[config.mk]
export PLATFORM = asap7
export DESIGN_NAME = countdown_timer_flat
export DESIGN_NICKNAME = d
export VERILOG_FILES = /design/src/rtl/countdown_timer_if.sv /design/src/rtl/countdown_timer.sv /design/src/flat_wrapper.sv
export SDC_FILE = /design/constraint.sdc
export NUM_CORES = 1
export LEC_CHECK = 0
export ABC_AREA = 1
export ABC_CLOCK_PERIOD_IN_PS = 225
export BUFFER_PORTS_ARGS = -buffer_cell BUFx2_ASAP7_75t_R
export CELL_PAD_IN_SITES_DETAIL_PLACEMENT = 1
export CELL_PAD_IN_SITES_GLOBAL_PLACEMENT = 2
export CORE_ASPECT_RATIO = 1.75
export CORE_UTILIZATION = 30
export CORNER = TC
export DETAILED_ROUTE_END_ITERATION = 10
export PLACE_DENSITY_LB_ADDON = 0.1
export SKIP_CTS_REPAIR_TIMING = 1
export SLEW_MARGIN = 20
export SYNTH_ARGS = -nofsm -noshare
export SYNTH_HDL_FRONTEND = slang
export SYNTH_SLANG_ARGS = --single-unit
export TNS_END_PERCENT = 50
[constraint.sdc]
# times in ps, capacitances in fF
create_clock -name ck -period 225 [get_ports ck]
set_clock_uncertainty 15 [all_clocks]
set_input_delay 56.25 -clock ck [delete_from_list [all_inputs] [get_ports ck]]
set_output_delay 56.25 -clock ck [all_outputs]
set_load 0.5 [all_outputs]
[src/rtl/countdown_timer_if.sv]
// Panel-side bundle for countdown_timer: load/start/stop controls in, BCD count and status out.
// The master drives the controls; the timer (slave) drives q, running and done.
interface countdown_timer_if #(
  parameter int DIGITS = 2
);
  logic                  load;
  logic [4*DIGITS-1:0]   load_val;
  logic                  start;
  logic                  stop;
  logic [4*DIGITS-1:0]   q;
  logic                  running;
  logic                  done;

  modport master (output load, load_val, start, stop, input q, running, done);
  modport slave  (input load, load_val, start, stop, output q, running, done);
endinterface

[src/rtl/countdown_timer.sv]
// BCD countdown timer: all outputs registered (1-cycle), controls are levels with no backpressure.
// Optional AUTO_RELOAD_EN: on expiry reload the stored preset and keep running.
module countdown_timer #(
  parameter int DIGITS   = 2,
  parameter int PRESCALE = 10
) (
  input  logic             ck,
  input  logic             res,
  countdown_timer_if.slave bus
);
  localparam int W  = 4 * DIGITS;
  localparam int PW = (PRESCALE > 1) ? $clog2(PRESCALE) : 1;
  localparam logic [PW-1:0] PRE_MAX = PW'(PRESCALE - 1);

  typedef enum logic [1:0] {IDLE, RUN, PAUSE, EXPIRED} state_t;

  state_t        state_q, state_d;
  logic [W-1:0]  q_q, q_d;
  logic [PW-1:0] pre_q, pre_d;
  logic          running_q, running_d;
  logic          done_q, done_d;
`ifdef AUTO_RELOAD_EN
  logic [W-1:0]  preset_q, preset_d;
`endif

  function automatic logic [W-1:0] bcd_clamp(input logic [W-1:0] v);
    logic [W-1:0] r;
    r = v;
    for (int i = 0; i < DIGITS; i++) begin
      if (v[4*i +: 4] > 4'd9) r[4*i +: 4] = 4'd9;
    end
    return r;
  endfunction

  // Decrement with borrow: a zero digit wraps to 9 and passes the borrow upward.
  function automatic logic [W-1:0] bcd_dec(input logic [W-1:0] v);
    logic [W-1:0] r;
    logic         borrow;
    r      = v;
    borrow = 1'b1;
    for (int i = 0; i < DIGITS; i++) begin
      if (borrow) begin
        if (v[4*i +: 4] == 4'd0) begin
          r[4*i +: 4] = 4'd9;
        end else begin
          r[4*i +: 4] = v[4*i +: 4] - 4'd1;
          borrow      = 1'b0;
        end
      end
    end
    return r;
  endfunction

  always_comb begin
    state_d  = state_q;
    q_d      = q_q;
    pre_d    = pre_q;
    done_d   = 1'b0;
`ifdef AUTO_RELOAD_EN
    preset_d = preset_q;
`endif
    if (bus.load) begin
      q_d      = bcd_clamp(bus.load_val);
`ifdef AUTO_RELOAD_EN
      preset_d = bcd_clamp(bus.load_val);
`endif
      pre_d    = '0;
      state_d  = IDLE;
    end else begin
      case (state_q)
        IDLE, PAUSE: begin
          if (bus.start && !bus.stop) state_d = (q_q == '0) ? EXPIRED : RUN;
        end
        RUN: begin
          // Prescaler freezes on stop so a resume finishes the partial tick.
          if (bus.stop) begin
            state_d = PAUSE;
          end else if (pre_q == PRE_MAX) begin
            pre_d = '0;
            q_d   = bcd_dec(q_q);
            if (q_d == '0) begin
              done_d = 1'b1;
`ifdef AUTO_RELOAD_EN
              if (preset_q != '0) q_d = preset_q;
              else                state_d = EXPIRED;
`else
              state_d = EXPIRED;
`endif
            end
          end else begin
            pre_d = pre_q + PW'(1);
          end
        end
        default: ;
      endcase
    end
    running_d = (state_d == RUN);
  end

  always_ff @(posedge ck or negedge res) begin
    if (!res) begin
      state_q   <= IDLE;
      q_q       <= '0;
      pre_q     <= '0;
      running_q <= 1'b0;
      done_q    <= 1'b0;
`ifdef AUTO_RELOAD_EN
      preset_q  <= '0;
`endif
    end else begin
      state_q   <= state_d;
      q_q       <= q_d;
      pre_q     <= pre_d;
      running_q <= running_d;
      done_q    <= done_d;
`ifdef AUTO_RELOAD_EN
      preset_q  <= preset_d;
`endif
    end
  end

  assign bus.q       = q_q;
  assign bus.running = running_q;
  assign bus.done    = done_q;
endmodule

[src/flat_wrapper.sv]
// flat-port wrapper written by rule: the top's interface ports become plain ports
module countdown_timer_flat 
#(
  parameter int DIGITS   = 2,
  parameter int PRESCALE = 10
)
  (ck, res, bus_load, bus_load_val, bus_start, bus_stop, bus_q, bus_running, bus_done);
  countdown_timer_if #(.DIGITS(DIGITS)) bus_i ();
  input  logic ck;
  input  logic res;
  input wire logic [$bits(bus_i.load)-1:0] bus_load;
  input wire logic [$bits(bus_i.load_val)-1:0] bus_load_val;
  input wire logic [$bits(bus_i.start)-1:0] bus_start;
  input wire logic [$bits(bus_i.stop)-1:0] bus_stop;
  output wire logic [$bits(bus_i.q)-1:0] bus_q;
  output wire logic [$bits(bus_i.running)-1:0] bus_running;
  output wire logic [$bits(bus_i.done)-1:0] bus_done;
  assign bus_i.load = bus_load;
  assign bus_i.load_val = bus_load_val;
  assign bus_i.start = bus_start;
  assign bus_i.stop = bus_stop;
  assign bus_q = bus_i.q;
  assign bus_running = bus_i.running;
  assign bus_done = bus_i.done;
  countdown_timer #(.DIGITS(DIGITS), .PRESCALE(PRESCALE)) u_core (.ck(ck), .res(res), .bus(bus_i));
endmodule
==> flow_summary.html, run 1 <==
<table>
<tr><th>Metric</th><th>Value</th></tr>
<tr><th colspan="2">Status</th></tr>
<tr><td>Result of the run</td><td>finished with violations</td></tr>
<tr><td>Failing checks</td><td>setup timing</td></tr>
<tr><th colspan="2">Power</th></tr>
<tr><td>Leak pwr</td><td>19.8 nW</td></tr>
<tr><td>Cell area power density</td><td>10600 nW/um2</td></tr>
<tr><td>Maximum ir drop on the vdd rail</td><td>3.91 mV</td></tr>
<tr><th colspan="2">GRT</th></tr>
<tr><td>Total grt overflow</td><td>0</td></tr>
<tr><td>Overall routing resource usage</td><td>0.0553</td></tr>
<tr><td>Number of global-route vias before repair</td><td>1419</td></tr>
<tr><td>Global-route wire length before repair</td><td>640 um</td></tr>
<tr><td>Largest net degree at the start of global routing</td><td>17</td></tr>
<tr><th colspan="2">STA</th></tr>
<tr><td>Max-slew violation total from the final report</td><td>0</td></tr>
<tr><td>Highest attainable clock frequency</td><td>3960 MHz</td></tr>
<tr><td>Number of hold violations in the final report</td><td>0</td></tr>
<tr><td>Slew at the pin closest to its max-slew limit</td><td>75.2 ps</td></tr>
<tr><td>Worst setup margin</td><td>-27.3 ps</td></tr>
<tr><td>Fin Setup TNS</td><td>-369 ps</td></tr>
<tr><td>Fraction of the cycle the final worst path needs</td><td>1.12</td></tr>
<tr><td>Normalized max-slew margin</td><td>0.765</td></tr>
<tr><td>Setup violation total in the final timing report</td><td>20</td></tr>
<tr><td>Post-layout min period</td><td>252 ps</td></tr>
<tr><td>Setup repair after global routing missed its margin</td><td>yes</td></tr>
<tr><th colspan="2">Placement</th></tr>
<tr><td>Worst setup slack after placement</td><td>-43.1 ps</td></tr>
<tr><td>HPWL after detailed placement</td><td>313 um</td></tr>
<tr><td># placed instances</td><td>263</td></tr>
<tr><td>Input/output buffers</td><td>22</td></tr>
<tr><td>Dpl cell area</td><td>23.1 um2</td></tr>
<tr><td>Routability congestion estimate from global placement</td><td>0.494</td></tr>
<tr><th colspan="2">Yosys</th></tr>
<tr><td>Netlist area before placement</td><td>16.8 um2</td></tr>
<tr><td>Count of warnings emitted by yosys</td><td>1</td></tr>
<tr><td>Area share of the largest cell type after synthesis</td><td>0.362</td></tr>
<tr><td>Post-synthesis cell type with the largest combined area</td><td>DFFASRHQNx1_ASAP7_75t_R</td></tr>
<tr><td>Gate count of the mapped netlist</td><td>130</td></tr>
<tr><td>Yosys cell types</td><td>29</td></tr>
<tr><td>FF+latch count, synth</td><td>16</td></tr>
<tr><td>Synthesized area divided by synthesized cell count</td><td>0.129 um2</td></tr>
<tr><td>Proportion of synthesized chip area in sequential cells</td><td>0.362</td></tr>
<tr><td>Ranking of synthesized cells by area</td><td>DFFASRHQNx1_ASAP7_75t_R (36%), NOR2x1_ASAP7_75t_R (7.3%), OAI21x1_ASAP7_75t_R (7.0%), NAND2x1_ASAP7_75t_R (6.3%), AND2x2_ASAP7_75t_R (5.2%)</td></tr>
<tr><th colspan="2">Layout</th></tr>
<tr><td>Ratio of cells with drive above 1 in the final layout</td><td>0.495</td></tr>
<tr><td>Diodes inserted</td><td>0</td></tr>
<tr><td>Filler Cell Count</td><td>392</td></tr>
<tr><td>Leading cell type in the layout, fill and taps excluded</td><td>BUFx3_ASAP7_75t_R</td></tr>
<tr><td>Utilization of the core after routing</td><td>0.460</td></tr>
<tr><td>Number of nets in the final layout</td><td>221</td></tr>
<tr><td>Final instance area</td><td>25.1 um2</td></tr>
<tr><td>Highest-count cells in the layout ignoring fill and taps</td><td>BUFx3_ASAP7_75t_R (42), BUFx2_ASAP7_75t_R (18), DFFASRHQNx1_ASAP7_75t_R (16), TIEHIx1_ASAP7_75t_R (16)</td></tr>
<tr><td>Relative area change from synthesis to final layout</td><td>49.7%</td></tr>
<tr><td>Post-layout instance count excluding filler cells</td><td>278</td></tr>
<tr><th colspan="2">Floorplanning</th></tr>
<tr><td>Standard cell core area</td><td>54.6 um2</td></tr>
<tr><td>Number of top-level pins</td><td>23</td></tr>
<tr><td>Starting Density</td><td>0.307</td></tr>
<tr><td>Width of the chip</td><td>7.65 um</td></tr>
<tr><td>Die H</td><td>11.9 um</td></tr>
<tr><td>DIE AREA</td><td>91.0 um2</td></tr>
<tr><td>Cell Rows</td><td>36</td></tr>
<tr><th colspan="2">Flow run</th></tr>
<tr><td>Number of violations of the max-capacitance limit</td><td>0</td></tr>
<tr><th colspan="2">Routing</th></tr>
<tr><td>DRC viols</td><td>0</td></tr>
<tr><td>Average vias per placed instance</td><td>4.84</td></tr>
<tr><td>Routed Antenna Nets</td><td>0</td></tr>
<tr><td>DR pass1 iterations</td><td>2</td></tr>
<tr><td>Final WL</td><td>385 um</td></tr>
<tr><td>Iteration-0 DRC Markers</td><td>20</td></tr>
<tr><td>Total number of vias</td><td>1346</td></tr>
<tr><td>Mean routed wirelength per cell</td><td>1.38 um</td></tr>
<tr><th colspan="2">Worst setup path</th></tr>
<tr><td>Cells on worst reg2reg path</td><td>8</td></tr>
<tr><td>Worst Setup End Kind</td><td>primary output</td></tr>
<tr><td>Launch point of the worst path</td><td>u_core.bus.q[1]$_DFFE_PN0P_</td></tr>
<tr><td>Arr. time, crit path</td><td>181 ps</td></tr>
<tr><td>Reg2Reg Launch Point</td><td>u_core.pre_q[1]$_DFFE_PN0P_</td></tr>
<tr><td>Kind of launch point of the worst setup path</td><td>register</td></tr>
<tr><td>WS Path Type</td><td>reg -&gt; out</td></tr>
<tr><td>Critical-path maximum fanout</td><td>2</td></tr>
<tr><td>Register-to-register setup slack</td><td>-25 ps</td></tr>
<tr><td>Destination of the worst register-to-register timing path</td><td>u_core.bus.q[7]$_DFFE_PN0P_</td></tr>
<tr><td>Worst endpoint required time</td><td>154 ps</td></tr>
<tr><th colspan="2">Clock tree</th></tr>
<tr><td>Total CTS buffers</td><td>3</td></tr>
<tr><td>Clock insertion delay at the later pin of the skew report</td><td>44 ps</td></tr>
<tr><td>CTS tree</td><td>built</td></tr>
<tr><td>Root buffer selected by CTS</td><td>BUFx2_ASAP7_75t_R</td></tr>
<tr><td>Clock sink count</td><td>16</td></tr>
<tr><td>Maximum clock path buffer count</td><td>2</td></tr>
<tr><td>CTS H-tree depth</td><td>1</td></tr>
<tr><td>Clock-pin slew on the worst setup and hold paths</td><td>29 ps</td></tr>
<tr><th colspan="2">Worst hold path</th></tr>
<tr><td>Min-Delay Path Class</td><td>in -&gt; async</td></tr>
</table>
## critical path: stages (launching register included)
cell	delay (ps)
DFFASRHQNx1_ASAP7_75t_R	70
BUFx3_ASAP7_75t_R	27
INVx2_ASAP7_75t_R	9
BUFx3_ASAP7_75t_R	16
BUFx3_ASAP7_75t_R	15
## cell usage after synthesis
library cell	number
AND2x2_ASAP7_75t_R	10
AND3x1_ASAP7_75t_R	4
AND3x2_ASAP7_75t_R	1
AND3x4_ASAP7_75t_R	1
AND4x1_ASAP7_75t_R	1
AO21x1_ASAP7_75t_R	7
AO221x2_ASAP7_75t_R	1
AO22x1_ASAP7_75t_R	2
AO32x1_ASAP7_75t_R	3
AOI21x1_ASAP7_75t_R	7
BUFx12f_ASAP7_75t_R	1
BUFx3_ASAP7_75t_R	1
BUFx4f_ASAP7_75t_R	1
DFFASRHQNx1_ASAP7_75t_R	16
INVx1_ASAP7_75t_R	19
INVx2_ASAP7_75t_R	2
INVx3_ASAP7_75t_R	1
NAND2x1_ASAP7_75t_R	12
NAND2x2_ASAP7_75t_R	1
NAND3x1_ASAP7_75t_R	2
NOR2x1_ASAP7_75t_R	14
NOR2x2_ASAP7_75t_R	2
OA21x2_ASAP7_75t_R	3
OAI21x1_ASAP7_75t_R	10
OR2x2_ASAP7_75t_R	2
OR3x1_ASAP7_75t_R	2
TIEHIx1_ASAP7_75t_R	1
XNOR2x2_ASAP7_75t_R	1
XOR2x2_ASAP7_75t_R	2
## worst max-delay path by stage
stage / endpoint / slack (ps) / cells past startpoint
4_1_cts: u_core.bus.q[3]$_DFFE_PN0P_ / -43 / 7
3_5_place_dp: u_core.bus.q[3]$_DFFE_PN0P_ / -43 / 7
6_report: bus_q[1] / -27 / 4
3_3_place_gp: u_core.bus.q[3]$_DFFE_PN0P_ / -36 / 7
5_1_grt: u_core.bus.q[7]$_DFFE_PN0P_ / -34 / 8
2_1_floorplan: u_core.pre_q[3]$_DFFE_PN0P_ / -26 / 7
## report_power, final
part	internal [mW]	leakage [nW]	switching (mW)
registers	0.0714	2.52	0.00747
clock network	0.0139	0.205	0.0272
logic	0.0775	17.0	0.0696
## cells by family after synthesis
group	Yosys count	share of synthesized area
simple gates	52	0.299
other cells	1	0.00261
compound gates	33	0.219
buf+inv	25	0.0887
xor+xnor	3	0.0287
flops	16	0.362
## flip-flops by register name (all words and copies together), names as in the netlist
signal              cells
u_core.bus.q            8
u_core.pre_q            4
u_core.state_q          2
u_core.bus.done         1
u_core.bus.running      1
## metal layers
metal,vias to the layer above,global-route usage,routed length [um]
M7,-,0,0
M4,16,0.0118,16
M6,0,0,0
M5,0,0.0228,21
M3,41,0.130,221
M2,734,0.100,126
M1,555,-,-
## final cells by class
class	count	area, um2	share of cell area
timing repair buffer	61	5.35	0.213
inverter	22	1.15	0.0459
sequential	16	6.07	0.242
multi-input combinational	88	9.52	0.379
clock buffer	3	0.219	0.00871
tap	72	2.10	0.0836
tie	16	0.700	0.0279
## per-stage QoR
| stage | hold slack, ps | power (mW) |
|---|---|---|
| after CTS | -0.634 | 0.248 |
| after global routing | 15.2 | 0.279 |
| after global placement | 54.1 | 0.205 |
| final | 14.0 | 0.267 |
| after floorplan | 20.1 | 0.160 |
| after detailed placement | 53.6 | 0.207 |
(Power assumes the default switching activity.)
==> run 2: changes to the inputs <==
- ABC_CLOCK_PERIOD_IN_PS: 225 -> 230
- clock period: 225 -> 230 ps (I/O delays scaled with it)
==> run 2 against run 1 <==
The run still ends with setup timing unresolved. Critical path depth decreased by 1. Sequential share of layout area shrank 0.28 points. Die area unchanged. Design area increased by 1.2%. Critical path type unchanged. Critical endpoint is now bus_q[5].
==> flow_summary.html, run 2 (synthesis gave the netlist of run 1 again) <==
<table>
<tr><th>Metric</th><th>Value</th></tr>
<tr><th colspan="2">Status</th></tr>
<tr><td>Result of the run</td><td>finished with violations</td></tr>
<tr><td>Failing checks</td><td>setup timing</td></tr>
<tr><th colspan="2">Layout</th></tr>
<tr><td>Leading cell type in the layout, fill and taps excluded</td><td>BUFx3_ASAP7_75t_R</td></tr>
<tr><td>Final instance area</td><td>25.4 um2 (+1.2%)</td></tr>
<tr><td>Ratio of cells with drive above 1 in the final layout</td><td>0.510 (+0.0144)</td></tr>
<tr><td>Sequential Area</td><td>6.07 um2 (unchanged)</td></tr>
<tr><td>Highest-count cells in the layout ignoring fill and taps</td><td>BUFx3_ASAP7_75t_R (48), BUFx2_ASAP7_75t_R (17), DFFASRHQNx1_ASAP7_75t_R (16), TIEHIx1_ASAP7_75t_R (16)</td></tr>
<tr><td>Area of the multi-input gates</td><td>9.68 um2 (+1.7%)</td></tr>
<tr><td>Filler Cell Count</td><td>407 (+3.8%)</td></tr>
<tr><td>Max FFs per register</td><td>8 (unchanged)</td></tr>
<tr><td>Relative area change from synthesis to final layout</td><td>51.5%</td></tr>
<tr><td>Diodes inserted</td><td>0 (unchanged)</td></tr>
<tr><td>Post-layout instance count excluding filler cells</td><td>282 (+1.4%)</td></tr>
<tr><td>Number of nets in the final layout</td><td>225 (+1.8%)</td></tr>
<tr><th colspan="2">GRT</th></tr>
<tr><td>Grt M2 use</td><td>0.0910 (-0.00906)</td></tr>
<tr><td>M4 routing resource usage after global routing</td><td>0.0127 (+0.000910)</td></tr>
<tr><td>M3 usage</td><td>0.138 (+0.00814)</td></tr>
<tr><td>Total grt overflow</td><td>0 (unchanged)</td></tr>
<tr><td>Largest net degree at the start of global routing</td><td>17 (unchanged)</td></tr>
<tr><td>Overall routing resource usage</td><td>0.0551 (-0.000149)</td></tr>
<tr><td>Global-route wire length before repair</td><td>627 um (-2.0%)</td></tr>
<tr><td>Most heavily used metal layer in global routing</td><td>M3</td></tr>
<tr><td>Number of global-route vias before repair</td><td>1426 (+0.49%)</td></tr>
<tr><th colspan="2">Routing</th></tr>
<tr><td>Iteration-0 DRC Markers</td><td>11 (-45%)</td></tr>
<tr><td>DRC viols</td><td>0 (unchanged)</td></tr>
<tr><td>Final WL</td><td>415 um (+7.8%)</td></tr>
<tr><td>Total number of vias</td><td>1390 (+3.3%)</td></tr>
<tr><td>DR pass1 iterations</td><td>2 (unchanged)</td></tr>
<tr><td>M3 layer wire length in the routed design</td><td>252 um (+14%)</td></tr>
<tr><td>M2 wire length</td><td>131 um (+4.0%)</td></tr>
<tr><td>Mean routed wirelength per cell</td><td>1.47 um (+6.3%)</td></tr>
<tr><td>Routed Antenna Nets</td><td>0 (unchanged)</td></tr>
<tr><td>Average vias per placed instance</td><td>4.93 (+1.8%)</td></tr>
<tr><td>Routed wire length on M4</td><td>14 um (-13%)</td></tr>
<tr><th colspan="2">Clock tree</th></tr>
<tr><td>CTS H-tree depth</td><td>1 (unchanged)</td></tr>
<tr><td>Clock-pin slew on the worst setup and hold paths</td><td>30 ps (+2 ps)</td></tr>
<tr><td>Total CTS buffers</td><td>3 (unchanged)</td></tr>
<tr><td>CTS tree</td><td>built</td></tr>
<tr><td>Clock sink count</td><td>16 (unchanged)</td></tr>
<tr><td>Root buffer selected by CTS</td><td>BUFx2_ASAP7_75t_R</td></tr>
<tr><td>Maximum clock path buffer count</td><td>2 (unchanged)</td></tr>
<tr><td>Clock insertion delay at the later pin of the skew report</td><td>45 ps (about the same)</td></tr>
<tr><th colspan="2">Worst setup path</th></tr>
<tr><td>Destination of the worst register-to-register timing path</td><td>u_core.state_q[1]$_DFF_PN0_</td></tr>
<tr><td>Worst Setup End Kind</td><td>primary output</td></tr>
<tr><td>WS Path Type</td><td>reg -&gt; out</td></tr>
<tr><td>Register-to-register setup slack</td><td>-16 ps (+9 ps)</td></tr>
<tr><td>Reg2Reg Launch Point</td><td>u_core.bus.q[1]$_DFFE_PN0P_</td></tr>
<tr><td>Cells on worst reg2reg path</td><td>7 (-1)</td></tr>
<tr><td>Arr. time, crit path</td><td>176 ps (-5 ps)</td></tr>
<tr><td>Launch point of the worst path</td><td>u_core.bus.q[5]$_DFFE_PN0P_</td></tr>
<tr><td>Critical-path maximum fanout</td><td>3 (+1)</td></tr>
<tr><td>End point of the critical path</td><td>bus_q[5]</td></tr>
<tr><td>Worst endpoint required time</td><td>158 ps (+4 ps)</td></tr>
<tr><td>Kind of launch point of the worst setup path</td><td>register</td></tr>
<tr><th colspan="2">STA</th></tr>
<tr><td>Fin Setup TNS</td><td>-200 ps (+168 ps)</td></tr>
<tr><td>Worst setup margin</td><td>-18.6 ps (+8.72 ps)</td></tr>
<tr><td>Setup violation total in the final timing report</td><td>20 (unchanged)</td></tr>
<tr><td>Highest attainable clock frequency</td><td>4020 MHz</td></tr>
<tr><td>Max-slew violation total from the final report</td><td>0 (unchanged)</td></tr>
<tr><td>Slew at the pin closest to its max-slew limit</td><td>76.4 ps (+1.21 ps)</td></tr>
<tr><td>Number of hold violations in the final report</td><td>0 (unchanged)</td></tr>
<tr><td>Fraction of the cycle the final worst path needs</td><td>1.08</td></tr>
<tr><td>Normalized max-slew margin</td><td>0.761 (-0.00377)</td></tr>
<tr><td>Setup repair after global routing missed its margin</td><td>yes</td></tr>
<tr><td>Post-layout min period</td><td>249 ps</td></tr>
<tr><th colspan="2">Floorplanning</th></tr>
<tr><td>DIE AREA</td><td>91.0 um2 (unchanged)</td></tr>
<tr><td>Number of top-level pins</td><td>23 (unchanged)</td></tr>
<tr><td>Cell Rows</td><td>36 (unchanged)</td></tr>
<tr><td>Width of the chip</td><td>7.65 um (unchanged)</td></tr>
<tr><td>Starting Density</td><td>0.307 (unchanged)</td></tr>
<tr><td>Die H</td><td>11.9 um (unchanged)</td></tr>
<tr><td>Standard cell core area</td><td>54.6 um2 (unchanged)</td></tr>
<tr><th colspan="2">Power</th></tr>
<tr><td>Maximum ir drop on the vdd rail</td><td>3.20 mV (-18%)</td></tr>
<tr><td>Power after layout</td><td>0.272 mW (+1.9%)</td></tr>
<tr><td>Leak pwr</td><td>20.1 nW (+1.5%)</td></tr>
<tr><td>Cell area power density</td><td>10700 nW/um2 (+0.73%)</td></tr>
<tr><th colspan="2">Placement</th></tr>
<tr><td>Input/output buffers</td><td>22 (unchanged)</td></tr>
<tr><td>HPWL after detailed placement</td><td>317 um (+1.2%)</td></tr>
<tr><td># placed instances</td><td>263 (unchanged)</td></tr>
<tr><td>Worst setup slack after placement</td><td>-33.7 ps (+9.43 ps)</td></tr>
<tr><td>Routability congestion estimate from global placement</td><td>0.494 (about the same)</td></tr>
<tr><td>Dpl cell area</td><td>23.1 um2 (unchanged)</td></tr>
<tr><th colspan="2">Flow run</th></tr>
<tr><td>Number of violations of the max-capacitance limit</td><td>0 (unchanged)</td></tr>
<tr><th colspan="2">Worst hold path</th></tr>
<tr><td>Min-Delay Path Class</td><td>in -&gt; async</td></tr>
</table>
## run 2: changes by cell type in the layout (fill, tap and decap cells not counted)
cell	delta
BUFx2_ASAP7_75t_R	-1
NAND2x2_ASAP7_75t_R	+1
AO21x2_ASAP7_75t_R	+1
BUFx6f_ASAP7_75t_R	-3
BUFx4f_ASAP7_75t_R	+1
AO21x1_ASAP7_75t_R	-1
BUFx3_ASAP7_75t_R	+6
## run 2: per-layer routing
layer | vias to the layer above | share of wire
M7 | - | 0
M2 | 775 | 0.32
M3 | 37 | 0.61
M5 | 0 | 0.039
M1 | 564 | -
M6 | 0 | 0
M4 | 14 | 0.034
## run 2: layout make-up
class | instances | share of cell area
clock buffer | 3 | 0.00861
inverter | 22 | 0.0454
multi-input combinational | 89 | 0.381
sequential | 16 | 0.239
tap | 72 | 0.0827
tie | 16 | 0.0276
timing repair buffer | 64 | 0.216
## run 2: stage by stage
step | hold WS (ps) | util
2_1_floorplan | 21.3 | -
3_3_place_gp | 55.3 | 0.424
3_5_place_dp | 55.3 | 0.424
4_1_cts | 2.27 | 0.428
5_1_grt | 0.737 | 0.465
6_report | 1.37 | 0.465
## run 2: worst min-delay path by stage
stage,start,to,slack [ps]
finish,res,u_core.bus.running$_DFF_PN0_,1
global placement,res,u_core.pre_q[2]$_DFFE_PN0P_,55
detailed placement,res,u_core.pre_q[3]$_DFFE_PN0P_,55
floorplan,res,u_core.bus.done$_DFF_PN0_,21
CTS,res,u_core.bus.running$_DFF_PN0_,2
global route,res,u_core.state_q[0]$_DFF_PN0_,0.7
## run 2: where the power goes
part	total [mW]	switching, mW	leakage, nW	internal (mW)
registers	0.0764	0.00658	2.52	0.0698
clock network	0.0401	0.0265	0.205	0.0136
logic	0.156	0.0720	17.3	0.0838
total	0.272	0.105	20.1	0.167
## run 2: worst max-delay path: stages, from the launching register on
cell and delay [ps]:
DFFASRHQNx1_ASAP7_75t_R 72, INVx1_ASAP7_75t_R 21, BUFx3_ASAP7_75t_R 22, BUFx3_ASAP7_75t_R 16
==> run 3: changes to the inputs <==
- SETUP_SLACK_MARGIN: not set -> 40.0
==> run 3 against run 2 <==
The run still ends with setup timing unresolved. Critical path type unchanged. Critical path depth grew 1. Total power grew 3.7%. Routed wire length shrank 1.9%.
==> flow_summary.html, run 3 (synthesis gave the netlist of run 1 again) <==
<table>
<tr><th>Metric</th><th>Value</th></tr>
<tr><th colspan="2">Floorplanning</th></tr>
<tr><td>Number of top-level pins</td><td>23 (unchanged)</td></tr>
<tr><td>Width of the chip</td><td>7.65 um (unchanged)</td></tr>
<tr><td>Standard cell core area</td><td>54.6 um2 (unchanged)</td></tr>
<tr><td>DIE AREA</td><td>91.0 um2 (unchanged)</td></tr>
<tr><td>Cell Rows</td><td>36 (unchanged)</td></tr>
<tr><td>Starting Density</td><td>0.307 (unchanged)</td></tr>
<tr><td>Die H</td><td>11.9 um (unchanged)</td></tr>
<tr><th colspan="2">Worst setup path</th></tr>
<tr><td>Worst endpoint required time</td><td>158 ps (about the same)</td></tr>
<tr><td>Kind of launch point of the worst setup path</td><td>register</td></tr>
<tr><td>Arr. time, crit path</td><td>183 ps (+7 ps)</td></tr>
<tr><td>Library cell appearing most often on the critical path</td><td>BUFx3_ASAP7_75t_R</td></tr>
<tr><td>Cells along the critical path</td><td>BUFx3 -&gt; INVx2 -&gt; BUFx3 -&gt; BUFx3</td></tr>
<tr><td>Slowest stage delay, CP</td><td>70 ps (-2 ps)</td></tr>
<tr><td>Critical-path maximum fanout</td><td>3 (unchanged)</td></tr>
<tr><td>WS Path Type</td><td>reg -&gt; out</td></tr>
<tr><td>Worst path slowest cell</td><td>DFFASRHQNx1_ASAP7_75t_R</td></tr>
<tr><td>Worst Setup End Kind</td><td>primary output</td></tr>
<tr><th colspan="2">Layout</th></tr>
<tr><td>Ratio of cells with drive above 1 in the final layout</td><td>0.500 (-0.00952)</td></tr>
<tr><td>Max FFs per register</td><td>8 (unchanged)</td></tr>
<tr><td>Diodes inserted</td><td>0 (unchanged)</td></tr>
<tr><td>Leading cell type in the layout, fill and taps excluded</td><td>BUFx3_ASAP7_75t_R</td></tr>
<tr><td>Highest-count cells in the layout ignoring fill and taps</td><td>BUFx3_ASAP7_75t_R (50), BUFx2_ASAP7_75t_R (16), DFFASRHQNx1_ASAP7_75t_R (16), TIEHIx1_ASAP7_75t_R (16), NOR2x1_ASAP7_75t_R (14)</td></tr>
<tr><td>Number of nets in the final layout</td><td>228 (+1.3%)</td></tr>
<tr><td>Relative area change from synthesis to final layout</td><td>53.6%</td></tr>
<tr><th colspan="2">Routing</th></tr>
<tr><td>DR pass1 iterations</td><td>2 (unchanged)</td></tr>
<tr><td>Routed Antenna Nets</td><td>0 (unchanged)</td></tr>
<tr><td>Total number of vias</td><td>1420 (+2.2%)</td></tr>
<tr><td>Average vias per placed instance</td><td>4.97 (+0.73%)</td></tr>
<tr><td>Iteration-0 DRC Markers</td><td>10 (-1)</td></tr>
<tr><td>Final WL</td><td>407 um (-1.9%)</td></tr>
<tr><td>DRC viols</td><td>0 (unchanged)</td></tr>
<tr><td>Mean routed wirelength per cell</td><td>1.42 um (-3.3%)</td></tr>
<tr><th colspan="2">STA</th></tr>
<tr><td>Normalized max-slew margin</td><td>0.752 (-0.00888)</td></tr>
<tr><td>Highest attainable clock frequency</td><td>3920 MHz (-2.6%)</td></tr>
<tr><td>Slew at the pin closest to its max-slew limit</td><td>79.3 ps (+2.84 ps)</td></tr>
<tr><td>Post-route worst hold slack</td><td>12.8 ps (+11.4 ps)</td></tr>
<tr><td>Post-layout min period</td><td>255 ps (+6.68 ps)</td></tr>
<tr><td>Max-slew violation total from the final report</td><td>0 (unchanged)</td></tr>
<tr><td>Setup repair after global routing missed its margin</td><td>yes</td></tr>
<tr><td>Number of hold violations in the final report</td><td>0 (unchanged)</td></tr>
<tr><td>Fin Setup TNS</td><td>-256 ps (-55.8 ps)</td></tr>
<tr><td>Fraction of the cycle the final worst path needs</td><td>1.11 (+0.0290)</td></tr>
<tr><td>Setup violation total in the final timing report</td><td>20 (unchanged)</td></tr>
<tr><td>Worst setup margin</td><td>-25.3 ps (-6.68 ps)</td></tr>
<tr><th colspan="2">Placement</th></tr>
<tr><td>Routability congestion estimate from global placement</td><td>0.500 (+1.3%)</td></tr>
<tr><td>Input/output buffers</td><td>22 (unchanged)</td></tr>
<tr><td>Worst setup slack after placement</td><td>-43.7 ps (-10.0 ps)</td></tr>
<tr><td>HPWL after detailed placement</td><td>307 um (-3.3%)</td></tr>
<tr><th colspan="2">Status</th></tr>
<tr><td>Failing checks</td><td>setup timing</td></tr>
<tr><td>Result of the run</td><td>finished with violations</td></tr>
<tr><th colspan="2">Clock tree</th></tr>
<tr><td>Total CTS buffers</td><td>3 (unchanged)</td></tr>
<tr><td>CTS H-tree depth</td><td>1 (unchanged)</td></tr>
<tr><td>Clock insertion delay at the later pin of the skew report</td><td>45 ps (about the same)</td></tr>
<tr><td>Clock sink count</td><td>16 (unchanged)</td></tr>
<tr><td>Root buffer selected by CTS</td><td>BUFx2_ASAP7_75t_R</td></tr>
<tr><td>CTS tree</td><td>built</td></tr>
<tr><td>Maximum clock path buffer count</td><td>2 (unchanged)</td></tr>
<tr><td>Clock-pin slew on the worst setup and hold paths</td><td>32 ps (about the same)</td></tr>
<tr><th colspan="2">GRT</th></tr>
<tr><td>Largest net degree at the start of global routing</td><td>17 (unchanged)</td></tr>
<tr><td>Number of global-route vias before repair</td><td>1459 (+2.3%)</td></tr>
<tr><td>Overall routing resource usage</td><td>0.0539 (-0.00125)</td></tr>
<tr><td>Total grt overflow</td><td>0 (unchanged)</td></tr>
<tr><td>Global-route wire length before repair</td><td>634 um (+1.1%)</td></tr>
<tr><th colspan="2">Flow run</th></tr>
<tr><td>Number of violations of the max-capacitance limit</td><td>0 (unchanged)</td></tr>
<tr><th colspan="2">Power</th></tr>
<tr><td>Maximum ir drop on the vdd rail</td><td>3.92 mV (+22%)</td></tr>
<tr><td>Cell area power density</td><td>11000 nW/um2 (+2.3%)</td></tr>
<tr><td>Leak pwr</td><td>20.7 nW (+3.4%)</td></tr>
<tr><th colspan="2">Worst hold path</th></tr>
<tr><td>Min-Delay Path Class</td><td>in -&gt; async</td></tr>
</table>
-- run 3: cell count changes in the layout (fill, tap and decap cells not counted) --
cell                 previous run  this run
BUFx6f_ASAP7_75t_R              1         4
BUFx3_ASAP7_75t_R              48        50
AND3x1_ASAP7_75t_R              3         4
AND3x4_ASAP7_75t_R              2         1
AO21x1_ASAP7_75t_R              6         7
AO21x2_ASAP7_75t_R              1         0
BUFx2_ASAP7_75t_R              17        16
BUFx4f_ASAP7_75t_R              1         0
BUFx8_ASAP7_75t_R               0         1
NAND2x1_ASAP7_75t_R             9        10
NAND2x2_ASAP7_75t_R             5         4
NOR2x1_ASAP7_75t_R             13        14
NOR2x2_ASAP7_75t_R              3         2
-- run 3: layer usage --
metal	GRT usage	routed length [um]
M7	0	0
M6	0	0
M5	0.0174	16
M4	0.0136	19
M3	0.130	238
M2	0.0960	132
-- run 3: final cells by class --
| cell class | instances | area, um2 |
|---|---|---|
| clock buffer | 4 | 0.394 |
| fill | 398 | 28.8 |
| inverter | 22 | 1.15 |
| multi-input combinational | 89 | 9.43 |
| sequential | 16 | 6.07 |
| tap | 72 | 2.10 |
| tie | 16 | 0.700 |
| timing repair buffer | 67 | 5.90 |
-- run 3: metrics by stage --
stage                     total power [mW]   util  cells  instance area, um2
final                                0.282  0.472    286                25.7
after global routing                 0.293  0.472    286                25.7
after CTS                            0.257  0.427    265                23.3
after detailed placement             0.200  0.420    261                22.9
after global placement               0.199  0.420    261                22.9
after floorplan                      0.157      -    145                17.5
-- run 3: power by group --
group | internal [mW] | switching (mW) | total [mW]
combinational | 0.0795 | 0.0691 | 0.149
clock | 0.0280 | 0.0291 | 0.0571
sequential | 0.0697 | 0.00669 | 0.0764
total | 0.177 | 0.105 | 0.282
-- run 3: worst paths after layout --
check,start,cells past startpoint,endpoint,slack [ps]
max in group asynchronous,res,2,u_core.bus.q[7]$_DFFE_PN0P_,161
min,res,2,u_core.pre_q[3]$_DFFE_PN0P_,13
min in group ck,bus_load_val[6],4,u_core.bus.q[6]$_DFFE_PN0P_,30
max reg2reg,u_core.bus.q[1]$_DFFE_PN0P_,6,u_core.state_q[1]$_DFF_PN0_,-19
min reg2reg,u_core.bus.q[3]$_DFFE_PN0P_,2,u_core.bus.q[3]$_DFFE_PN0P_,60
max,u_core.bus.q[1]$_DFFE_PN0P_,4,bus_q[1],-25
-- run 3: critical path, delay by kind of cell (launching register included) --
family,cells,cell delay [ps]
DFF,1,70
buffers and inverters,4,67
